$ cat config.mk
export PLATFORM = asap7
export DESIGN_NAME = inst_window_fetch
export DESIGN_NICKNAME = d
export VERILOG_FILES = /design/src/rtl/inst_window_fetch.sv
export SDC_FILE = /design/constraint.sdc
export NUM_CORES = 1
export LEC_CHECK = 0
export BUFFER_PORTS_ARGS = -buffer_cell BUFx2_ASAP7_75t_R
export CAP_MARGIN = 20
export CORE_AREA = 1 1 18.4 18.6
export CORNER = WC
export CTS_BUF_LIST = BUFx16f_ASAP7_75t_R
export CTS_CLUSTER_SIZE = 16
export DETAILED_ROUTE_END_ITERATION = 16
export DIE_AREA = 0 0 19.4 19.6
export GPL_ROUTABILITY_DRIVEN = 0
export PLACE_DENSITY = 0.82
export SKIP_CTS_REPAIR_TIMING = 1
export SLEW_MARGIN = 20
export SYNTH_ARGS = -nofsm -noshare
export SYNTH_HDL_FRONTEND = slang
export SYNTH_SLANG_ARGS = --single-unit
$ cat constraint.sdc
# times in ps, capacitances in fF
create_clock -name Clk -period 630 [get_ports Clk]
set_clock_uncertainty 10 [all_clocks]
set_input_delay 31.5 -clock Clk [delete_from_list [all_inputs] [get_ports Clk]]
set_output_delay 31.5 -clock Clk [all_outputs]
set_load 10 [all_outputs]
$ cat src/rtl/inst_window_fetch.sv
// Instruction prefetch window between a synchronous ROM and the cpu.
// Ports: Clk/Reset (sync, active-high); rom_address/rom_q drive one ROM
// port; redirect_valid/redirect_addr restart the stream; consume retires
// words from the head; window/window_addr/window_count present the head
// slots; stat_stall/stat_redirect are the optional counters enabled by
// INST_WINDOW_FETCH_STATS_EN (tied to 0 when the macro is undefined).
module inst_window_fetch #(
    parameter int INSTR_WIDTH        = 16,
    parameter int ROM_REGISTER_COUNT = 1024,
    parameter int WINDOW             = 4,
    parameter int DEPTH              = 8,
    localparam int AW = $clog2(ROM_REGISTER_COUNT),
    localparam int CW = $clog2(DEPTH + 1),
    localparam int QW = $clog2(WINDOW + 1)
) (
    input  logic                          Clk,
    input  logic                          Reset,
    output logic [AW-1:0]                 rom_address,
    input  logic [INSTR_WIDTH-1:0]        rom_q,
    input  logic                          redirect_valid,
    input  logic [AW-1:0]                 redirect_addr,
    input  logic [QW-1:0]                 consume,
    output logic [WINDOW*INSTR_WIDTH-1:0] window,
    output logic [AW-1:0]                 window_addr,
    output logic [CW-1:0]                 window_count,
    output logic [15:0]                   stat_stall,
    output logic [15:0]                   stat_redirect
);

    localparam int PW = $clog2(DEPTH);
    localparam int OW = CW + 1;

    logic [INSTR_WIDTH-1:0] buffer [DEPTH];
    logic [AW-1:0]          fetch_addr;
    logic [PW-1:0]          head;
    logic [PW-1:0]          tail;
    logic [CW-1:0]          count;
    logic                   inflight;
    logic                   inflight_epoch;
    logic                   epoch;

    logic [OW-1:0]          occupancy;
    logic                   issue;
    logic                   fill;
    logic                   epoch_next;
    logic [CW-1:0]          avail;
    logic [CW-1:0]          consume_eff;

    assign window_count = count;

    always_comb begin
        rom_address = redirect_valid ? redirect_addr : fetch_addr;
        epoch_next  = redirect_valid ? ~epoch : epoch;
        // Reserve a slot for the word already on its way back.
        occupancy   = OW'(count) + OW'(inflight);
        issue       = redirect_valid || (occupancy < OW'(DEPTH));
        // Stale-epoch words belong to a stream that was redirected away.
        fill        = inflight && !redirect_valid && (inflight_epoch == epoch);
        avail       = (count < CW'(WINDOW)) ? count : CW'(WINDOW);
        consume_eff = (CW'(consume) > avail) ? avail : CW'(consume);
    end

    always_comb begin
        window = '0;
        for (int i = 0; i < WINDOW; i++) begin
            if (CW'(i) < count) begin
                window[i*INSTR_WIDTH +: INSTR_WIDTH] = buffer[head + PW'(i)];
            end
        end
    end

    always_ff @(posedge Clk) begin
        if (!Reset && fill) begin
            buffer[tail] <= rom_q;
        end
    end

    always_ff @(posedge Clk) begin
        if (Reset) begin
            fetch_addr     <= '0;
            window_addr    <= '0;
            count          <= '0;
            head           <= '0;
            tail           <= '0;
            inflight       <= 1'b0;
            inflight_epoch <= 1'b0;
            epoch          <= 1'b0;
        end else begin
            inflight <= issue;
            if (issue) begin
                fetch_addr     <= rom_address + 1'b1;
                inflight_epoch <= epoch_next;
            end
            if (redirect_valid) begin
                epoch       <= epoch_next;
                count       <= '0;
                head        <= tail;
                window_addr <= redirect_addr;
            end else begin
                if (fill) begin
                    tail <= tail + 1'b1;
                end
                count       <= count + CW'(fill) - consume_eff;
                head        <= head + PW'(consume_eff);
                window_addr <= window_addr + AW'(consume_eff);
            end
        end
    end

`ifdef INST_WINDOW_FETCH_STATS_EN
    logic [15:0] stall_q;
    logic [15:0] redir_q;

    always_ff @(posedge Clk) begin
        if (Reset) begin
            stall_q <= '0;
            redir_q <= '0;
        end else begin
            if (count == '0 && stall_q != 16'hFFFF) begin
                stall_q <= stall_q + 16'd1;
            end
            if (redirect_valid && redir_q != 16'hFFFF) begin
                redir_q <= redir_q + 16'd1;
            end
        end
    end

    assign stat_stall    = stall_q;
    assign stat_redirect = redir_q;
`else
    assign stat_stall    = '0;
    assign stat_redirect = '0;
`endif

endmodule
==> impl_metrics.ini, run 1 <==
[power]
p_leak_nw = 2323
power.density_cell_area_nw_per_um2 = 6496
ir_worst_vdd_uv = 3685

[clocking]
cts_max_path_buffers = 2
cts-buffers-inserted = 17
cts.htree.levels = 4
insertion_delay_ps = 84
worst_setup_hold_path_clk_slew_ps = 17
cts.root.buffer_cell = BUFx16f_ASAP7_75t_R
clock_sink_count = 161
clock_tree_from_tritoncts = done

[timing]
finalSetupViolations = 0
timing.final.crit_period_ps = 629.5
worst_hold_slack_ps = 4.952
timing.fmax_mhz = 1589
fin_setup_tns_ps = 0
finalHoldViolCount = 0
finalCritPeriodShare_pct = 99.92
worst-slew-pin-transition_ps = 228.1
slew_viol_final = 0
grt_setup_unrepaired = true
timing.max_slew.rel_slack_pct = 28.71

[worst_setup_path]
critPathArrivalTime_ps = 588
r2r_setup_slack_ps = 28
worstRegToRegCells = 12
critical_path.reg2reg.startpoint = window_count[3]$_SDFF_PP0_
start_kind = flop
path_cells = BUFx6f, INVx11, BUFx12f, NAND2x1, OA21x2, AO22x1, AO21x1, AND2x2, BUFx2
timing.critical_path.from = head[0]$_SDFF_PP0_
critPathSlowestCell = DFFHQNx3_ASAP7_75t_R
required_ps = 589
cpLargestDelayFamily = buffers and inverters
critPathCaptureType = output pin
worstReg2RegEnd = window_count[3]$_SDFF_PP0_
worst-path-max-fanout = 58
cpPeakStageDelay_ps = 136
cp.buffers_inverters = 4
worstSetupPathType = reg2out

[drt]
m3_wirelength_mm = 1.861
drt_wl_total_mm = 3.821
dr.first_iter.drc_count = 336
routed-wl-m4_um = 551
routedWlPerCell_um = 2.362
vias_per_cell = 7.844
first_pass_iters = 4
drc = 0
num_vias = 12691
wirelength_m2_mm = 1.334
postRouteAntennaNets = 0

[yosys]
number_of_distinct_library_cells_after_synthesis = 37
async_flop_share_pct = 0
synth_compound_area_share_pct = 32.16
ys_dominant_reg_cell = DFFHQNx1_ASAP7_75t_R
post_synth.cell_area_avg_um2 = 0.1151
combinational_family_with_the_most_area_after_synthesis = compound AO/OA/AOI/OAI gates
synth-seq-cells = 161
combined_area_of_all_synthesized_cells_um2 = 164.2
synthTopCellsByCount = AO21x1_ASAP7_75t_R, BUFx2_ASAP7_75t_R, DFFHQNx1_ASAP7_75t_R
netlist_top_cells_area = DFFHQNx1_ASAP7_75t_R, AO21x1_ASAP7_75t_R, NAND2x1_ASAP7_75t_R
synth_simple_gate_area_share_pct = 25.47
syn_inst = 1426
synth_sequential_area_ratio_pct = 28.60
warning_count_from_the_yosys_run = 1
synth_most_common_cell = AO21x1_ASAP7_75t_R
yosysTopAreaCell = DFFHQNx1_ASAP7_75t_R
yosys.area.top_type_share_pct = 28.60
synth-xor-area-share_pct = 2.247
post_synthesis_share_of_cell_area_spent_on_full_adders_half_adders_and_majority_gates_pct = 0.4974

[min_path]
worst_hold_path_endpoint = window_addr[3]$_SDFF_PP0_
timing.hold.worst_path_depth = 2
hold_class = in2reg
timing.hold.worst.start = Reset

[run_status]
run_status = finished clean

[layout]
fill_cells = 1514
drive_gt1_share_pct = 39.46
final_area_um2 = 178.3
area.growth.synth_to_final_pct = 8.616
final_core_utilization_pct = 59.53
num_antenna_cells = 0
nets = 1514

[floorplanning]
core_um2 = 299.5
core.rowCount = 64
io-pin-count = 152
initial_standard_cell_utilization_of_the_core_pct = 54.80
die_area_um2 = 380.2
die_height_um = 19.60
fp.dieW_um = 19.40

[global_routing]
wire_length_of_the_first_global_routing_pass_mm = 5.812
grt_pass1_vias = 11190
grt_overflow_total = 0
grt_start_max_net_pins = 60
grt_use_total_pct = 11.85

[placement]
placement.cell_area_um2 = 167.3
placement.io_buffers = 119
dp_hpwl_mm = 2.684

[run]
timing.max_cap.violations = 0
sequential cells by signal, indices dropped and copies added, names as in the netlist:
name            flops
buffer            128
fetch_addr         10
window_addr        10
window_count        4
head                3
tail                3
epoch               1
inflight            1
inflight_epoch      1
final cells by class:
type                    count  area, um2  area share (%)
flip-flops and latches    161      47.01           26.36
tie cells                  32      1.400          0.7850
multi-input cells         995      99.13           55.60
well taps                 128      3.732           2.093
inverters                  79      3.616           2.028
repair buffers            192      16.05           9.003
clock inverters            10     0.6269          0.3516
clock buffers              21      6.736           3.778
layout by cell type (no fill, tap or decap), types with 16 or more instances in the layout:
cell and n:
AND2x2_ASAP7_75t_R 100, INVx1_ASAP7_75t_R 79, AOI21x1_ASAP7_75t_R 34, OR3x1_ASAP7_75t_R 40, AND3x1_ASAP7_75t_R 16, BUFx3_ASAP7_75t_R 30
XNOR2x2_ASAP7_75t_R 17, OA21x2_ASAP7_75t_R 101, OAI21x1_ASAP7_75t_R 20, AO21x1_ASAP7_75t_R 170, TIELOx1_ASAP7_75t_R 32, OA211x2_ASAP7_75t_R 112
BUFx2_ASAP7_75t_R 141, BUFx16f_ASAP7_75t_R 21, NOR2x1_ASAP7_75t_R 139, DFFHQNx1_ASAP7_75t_R 158, AO22x1_ASAP7_75t_R 28, NAND2x1_ASAP7_75t_R 154
power by group:
| part | switching, mW | total, mW | leakage (nW) | internal (mW) |
|---|---|---|---|---|
| clock network | 0.103 | 0.284 | 157 | 0.181 |
| registers | 0.0311 | 0.321 | 514 | 0.290 |
| logic | 0.321 | 0.553 | 1650 | 0.230 |
| total | 0.455 | 1.16 | 2320 | 0.701 |
per-stage QoR:
step | cells | total power [mW] | setup WS (ps)
floorplan | 1457 | 0.8017 | 59.26
global placement | 1556 | 0.8615 | 43.50
detailed placement | 1556 | 0.8652 | 34.44
CTS | 1587 | 1.147 | -28.11
global route | 1618 | 1.185 | -11.42
finish | 1618 | 1.158 | 0.4926
cells by family after synthesis:
kind of cell    after synthesis
simple gates                472
other cells                   1
buf+inv                     269
fa+ha+maj                     4
compound gates              496
flops                       161
xor+xnor                     23
metal layers:
layer  global-route usage (%)  vias up  share of wire, %
M1                          -     4862                 -
M2                      26.77     6770                35
M3                      23.87      964                49
M4                      4.514       91                14
M5                      2.344        4               1.9
M6                          0        0                 0
M7                          0        -                 0
worst max path at each step:
stage                     slack [ps]                    endpoint  cells past startpoint
after floorplan                   59  window_count[3]$_SDFF_PP0_                     12
after global placement            44  window_count[3]$_SDFF_PP0_                     12
after detailed placement          34  window_count[3]$_SDFF_PP0_                     12
after CTS                        -28                  window[43]                      9
after global routing             -11                  window[62]                      7
final                            0.5                   window[3]                      9
Power figures use the tool's default switching activity.
==> run 2, diff against run 1 <==
CTS_BUF_LIST = unset   (was BUFx16f_ASAP7_75t_R)
SETUP_SLACK_MARGIN = 40.0   (was unset)
==> run 2 against run 1 <==
Effect of this change: worst hold slack better by 1.6 ps; sequential share of layout area is 1.4 points lower; first-iteration DRC count is 3.6% lower; critical path type unchanged; global-route usage is 0.070 points lower; non-clock buffer count is 92 higher; the run now ends with setup timing unresolved.
==> impl_metrics.ini, run 2 (same netlist as run 1, synthesis figures left out) <==
[run_status]
run_status = finished with violations
failed_checks = setup timing

[drt]
drt_wl_total_mm = 4.051
num_vias = 13294
routedWlPerCell_um = 2.368
dr.first_iter.drc_count = 324
drc = 0
vias_per_cell = 7.770
first_pass_iters = 4
postRouteAntennaNets = 0

[layout]
fill_cells = 1429
leading_cell_types_in_the_layout_fill_and_taps_excluded = BUFx2_ASAP7_75t_R, AO21x1_ASAP7_75t_R, DFFHQNx1_ASAP7_75t_R
largest-register = buffer
seq_area_um2 = 47.01
largest_register_ff_count = 128
num_antenna_cells = 0
nets = 1607
layout.cells.most_common = BUFx2_ASAP7_75t_R
final_core_utilization_pct = 62.91
area.growth.synth_to_final_pct = 14.80
drive_gt1_share_pct = 43.34
final_area_um2 = 188.4
multi_input_comb_area_um2 = 99.36
largest_registers_ranked_by_flip_flop_count = buffer (128), fetch_addr (10), window_addr (10)

[timing]
finalHoldViolCount = 0
timing.final.crit_period_ps = 659.0
timing.max_slew.rel_slack_pct = 29.42
fin_setup_tns_ps = -705.5
finalSetupViolations = 46
finalCritPeriodShare_pct = 104.6
grt_setup_unrepaired = true
worst-slew-pin-transition_ps = 225.8
worst_slack_setup_final_ps = -29.03
timing.fmax_mhz = 1517
slew_viol_final = 0

[clocking]
cts.root.buffer_cell = BUFx4_ASAP7_75t_R
worst_setup_hold_path_clk_slew_ps = 24
insertion_delay_ps = 128
cts-buffers-inserted = 17
clock_tree_from_tritoncts = done
cts.htree.levels = 4
clock_sink_count = 161
cts_max_path_buffers = 2

[power]
ir_worst_vdd_uv = 2705
p_leak_nw = 2592
total_power_mw = 1.172
power.density_cell_area_nw_per_um2 = 6221

[global_routing]
grt_overflow_total = 0
grt_start_max_net_pins = 60
grt_pass1_vias = 11133
wire_length_of_the_first_global_routing_pass_mm = 5.771
grt_use_total_pct = 11.78

[worst_setup_path]
critPathArrivalTime_ps = 618
worstSetupPathType = reg2out
start_kind = flop
r2r_setup_slack_ps = 30
worst-path-max-fanout = 43
critPathCaptureType = output pin
required_ps = 589

[run]
timing.max_cap.violations = 0

[floorplanning]
io-pin-count = 152
die_area_um2 = 380.2
core_um2 = 299.5
initial_standard_cell_utilization_of_the_core_pct = 54.80
core.rowCount = 64
die_height_um = 19.60
fp.dieW_um = 19.40

[placement]
placement.cell_area_um2 = 167.3
dp_slack_ps = 34.44
dp_hpwl_mm = 2.684
placement.io_buffers = 119

[min_path]
hold_class = in2reg
[run 2: cell types whose count changed in the layout (fill, tap and decap cells not counted), sizes merged]
cell | before | now
INV | 89 | 83
BUF | 213 | 312
[run 2: report_power, final]
part / internal, mW / switching [mW]
Clock: 0.156 / 0.0922
Sequential: 0.288 / 0.0305
Combinational: 0.269 / 0.334
Total: 0.713 / 0.457
[run 2: final timing paths]
path,to,from,cells past startpoint
setup / recovery,window[17],head[0]$_SDFF_PP0_,7
hold / removal,window_addr[0]$_SDFF_PP0_,redirect_addr[0],4
setup reg to reg,window_count[3]$_SDFF_PP0_,window_count[3]$_SDFF_PP0_,12
hold reg to reg,buffer[6][15]$_DFFE_PP_,buffer[6][15]$_DFFE_PP_,2
[run 2: critical path: stages, from the launching register on]
cell	delay (ps)
DFFHQNx3_ASAP7_75t_R	122
BUFx6f_ASAP7_75t_R	42
XNOR2x2_ASAP7_75t_R	51
BUFx16f_ASAP7_75t_R	42
OA211x2_ASAP7_75t_R	71
OR3x1_ASAP7_75t_R	44
OA211x2_ASAP7_75t_R	60
BUFx6f_ASAP7_75t_R	40
[run 2: final cells by class]
| type | count | share of cell area, % |
|---|---|---|
| clock buffer | 28 | 3.149 |
| clock inverter | 3 | 0.1315 |
| inverter | 79 | 1.927 |
| multi-input combinational | 995 | 52.73 |
| sequential | 161 | 24.94 |
| tap | 128 | 1.981 |
| tie | 32 | 0.7427 |
| timing repair buffer | 284 | 14.35 |
| timing repair inverter | 1 | 0.04642 |
[run 2: through the flow]
stage | cells | hold WS (ps)
after floorplan | 1457 | 34.22
after global placement | 1556 | 69.00
after detailed placement | 1556 | 71.74
after CTS | 1587 | -64.73
after global routing | 1711 | 2.121
final | 1711 | 6.502
[run 2: metal layers]
layer  vias up  global-route usage (%)  wire, um
M6           0                       0         2
M3        1095                   23.87      1981
M1        5048                       -         -
M4         110                   4.432       641
M5           4                   2.205        85
M2        7037                   26.62      1340
M7           -                       0         0
==> run 3, diff against run 2 <==
GPL_TIMING_DRIVEN = 0   (was unset)
MAX_ROUTING_LAYER = M5   (was unset)
==> run 3 against run 2 <==
Effect of this change: the flow still finishes with violations (setup timing); critical path depth is 1 higher; routed wire length is 14% higher; design area is 3.3% higher; die area stayed put; clock power is 2% higher; cell count is 7.5% higher; global-route usage is 6.2 points higher; non-clock buffer count is 127 higher; worst hold slack worse by 0.31 ps; sequential cell count stayed put; fmax is 0.29% higher.
==> impl_metrics.ini, run 3 (same netlist as run 1, synthesis figures left out) <==
[run_status]
run_status = finished with violations
failed_checks = setup timing

[placement]
place.detailed.instances = 1702
dp_slack_ps = 28.07
placement.io_buffers = 117
dp_hpwl_mm = 3.569

[run]
timing.max_cap.violations = 0

[power]
ir_worst_vdd_uv = 2314
power.density_cell_area_nw_per_um2 = 6092
p_leak_nw = 2666
total_power_mw = 1.186

[clocking]
clock_sink_count = 161
cts.root.buffer_cell = BUFx4_ASAP7_75t_R
cts-buffers-inserted = 17
insertion_delay_ps = 131
cts_max_path_buffers = 2
cts.htree.levels = 4
clock_tree_from_tritoncts = done
worst_setup_hold_path_clk_slew_ps = 26

[global_routing]
grt_start_max_net_pins = 17
wire_length_of_the_first_global_routing_pass_mm = 6.572
grt_use_total_pct = 18.00
grt_pass1_vias = 12282
grt_overflow_total = 0

[timing]
worst_slack_setup_final_ps = -27.12
timing.max_slew.rel_slack_pct = 64.89
timing.fmax_mhz = 1522
finalHoldViolCount = 0
worst-slew-pin-transition_ps = 112.4
finalSetupViolations = 45
finalCritPeriodShare_pct = 104.3
slew_viol_final = 0
fin_setup_tns_ps = -740.2
timing.final.crit_period_ps = 657.1
grt_setup_unrepaired = true

[floorplanning]
fp.dieW_um = 19.40
core.rowCount = 64
die_height_um = 19.60
core_um2 = 299.5
io-pin-count = 152
initial_standard_cell_utilization_of_the_core_pct = 54.80
die_area_um2 = 380.2

[layout]
layout.cells.most_common = BUFx2_ASAP7_75t_R
num_antenna_cells = 0
finish.cell_count_without_fillers = 1839
largest-register = buffer
multi_input_comb_area_um2 = 99.30
area.growth.synth_to_final_pct = 18.60
largest_register_ff_count = 128
drive_gt1_share_pct = 47.11
seq_area_um2 = 46.95
leading_cell_types_in_the_layout_fill_and_taps_excluded = BUFx2_ASAP7_75t_R, AO21x1_ASAP7_75t_R, DFFHQNx1_ASAP7_75t_R
fill_cells = 1500
largest_registers_ranked_by_flip_flop_count = buffer (128), fetch_addr (10), window_addr (10)
nets = 1734

[worst_setup_path]
critPathArrivalTime_ps = 616
cpLargestDelayFamily = buffers and inverters
critPathSlowestCell = DFFHQNx1_ASAP7_75t_R
required_ps = 589
cpPeakStageDelay_ps = 86
worstSetupPathType = reg2out
critPathCaptureType = output pin
worst-path-max-fanout = 10
cp.buffers_inverters = 4
path_cells = BUFx6f, XNOR2x2, BUFx3, OA211x2, OR3x1, OA211x2, BUFx2, BUFx3
start_kind = flop

[drt]
first_pass_iters = 4
top_layer = M5
postRouteAntennaNets = 0
vias_per_cell = 7.788
m3_wirelength_mm = 2.275
wirelength_m2_mm = 1.561
drt_wl_total_mm = 4.628
routed-wl-m4_um = 642
routedWlPerCell_um = 2.517
num_vias = 14323
drc = 0
dr.first_iter.drc_count = 322

[min_path]
hold_class = in2reg
-- run 3: cell count changes in the layout (fill, tap and decap cells not counted), sizes merged --
cell,previous run,this run
XOR2,6,7
BUF,312,435
INV,83,84
CKINVDC,0,3
-- run 3: per-stage QoR --
step                area, um2  utilization (%)  hold slack (ps)
floorplan               165.5                -            34.22
global placement        177.8            59.35            78.33
detailed placement      177.8            59.35            78.70
CTS                     184.7            61.68           -63.51
global route            194.7            65.00          0.02684
finish                  194.7            65.00            6.187
-- run 3: worst paths after layout --
path | start | to | slack, ps | cells after the start
max | head[1]$_SDFF_PP0_ | window[52] | -27 | 8
min | rom_q[8] | buffer[3][8]$_DFFE_PP_ | 6 | 4
max reg2reg | window_count[2]$_SDFF_PP0_ | window_count[3]$_SDFF_PP0_ | 41 | 12
min reg2reg | buffer[1][14]$_DFFE_PP_ | buffer[1][14]$_DFFE_PP_ | 90 | 2
-- run 3: layout make-up --
class	instances	share of cell area (%)
multi-input combinational	996	51.01
buffer	190	8.193
inverter	79	1.790
clock inverter	8	0.7264
clock buffer	24	2.853
timing repair buffer	221	8.680
sequential	161	24.11
tap	128	1.917
tie	32	0.7189
-- run 3: per-layer routing --
metal  global-route usage [%]  vias to the layer above
M7                          -                        -
M3                      28.43                     1292
M2                      31.12                     7519
M6                          -                        0
M4                      4.422                      209
M5                      3.104                        0
M1                          -                     5303
-- run 3: power by group --
group | total [mW] | switching [mW] | internal, mW
Clock | 0.254 | 0.0999 | 0.154
Combinational | 0.613 | 0.343 | 0.268
Sequential | 0.319 | 0.0305 | 0.288
-- run 3: worst reg2reg max path, delay by kind of cell, from the launching register on --
kind                       cells  stage delay [ps]
xor gates and xnor gates       3              147
AOI/OAI and AO/OA              2               99
and+or+nand+nor                3               96
adders and majority gates      2               75
DFF                            1               75
buffers and inverters          2               71
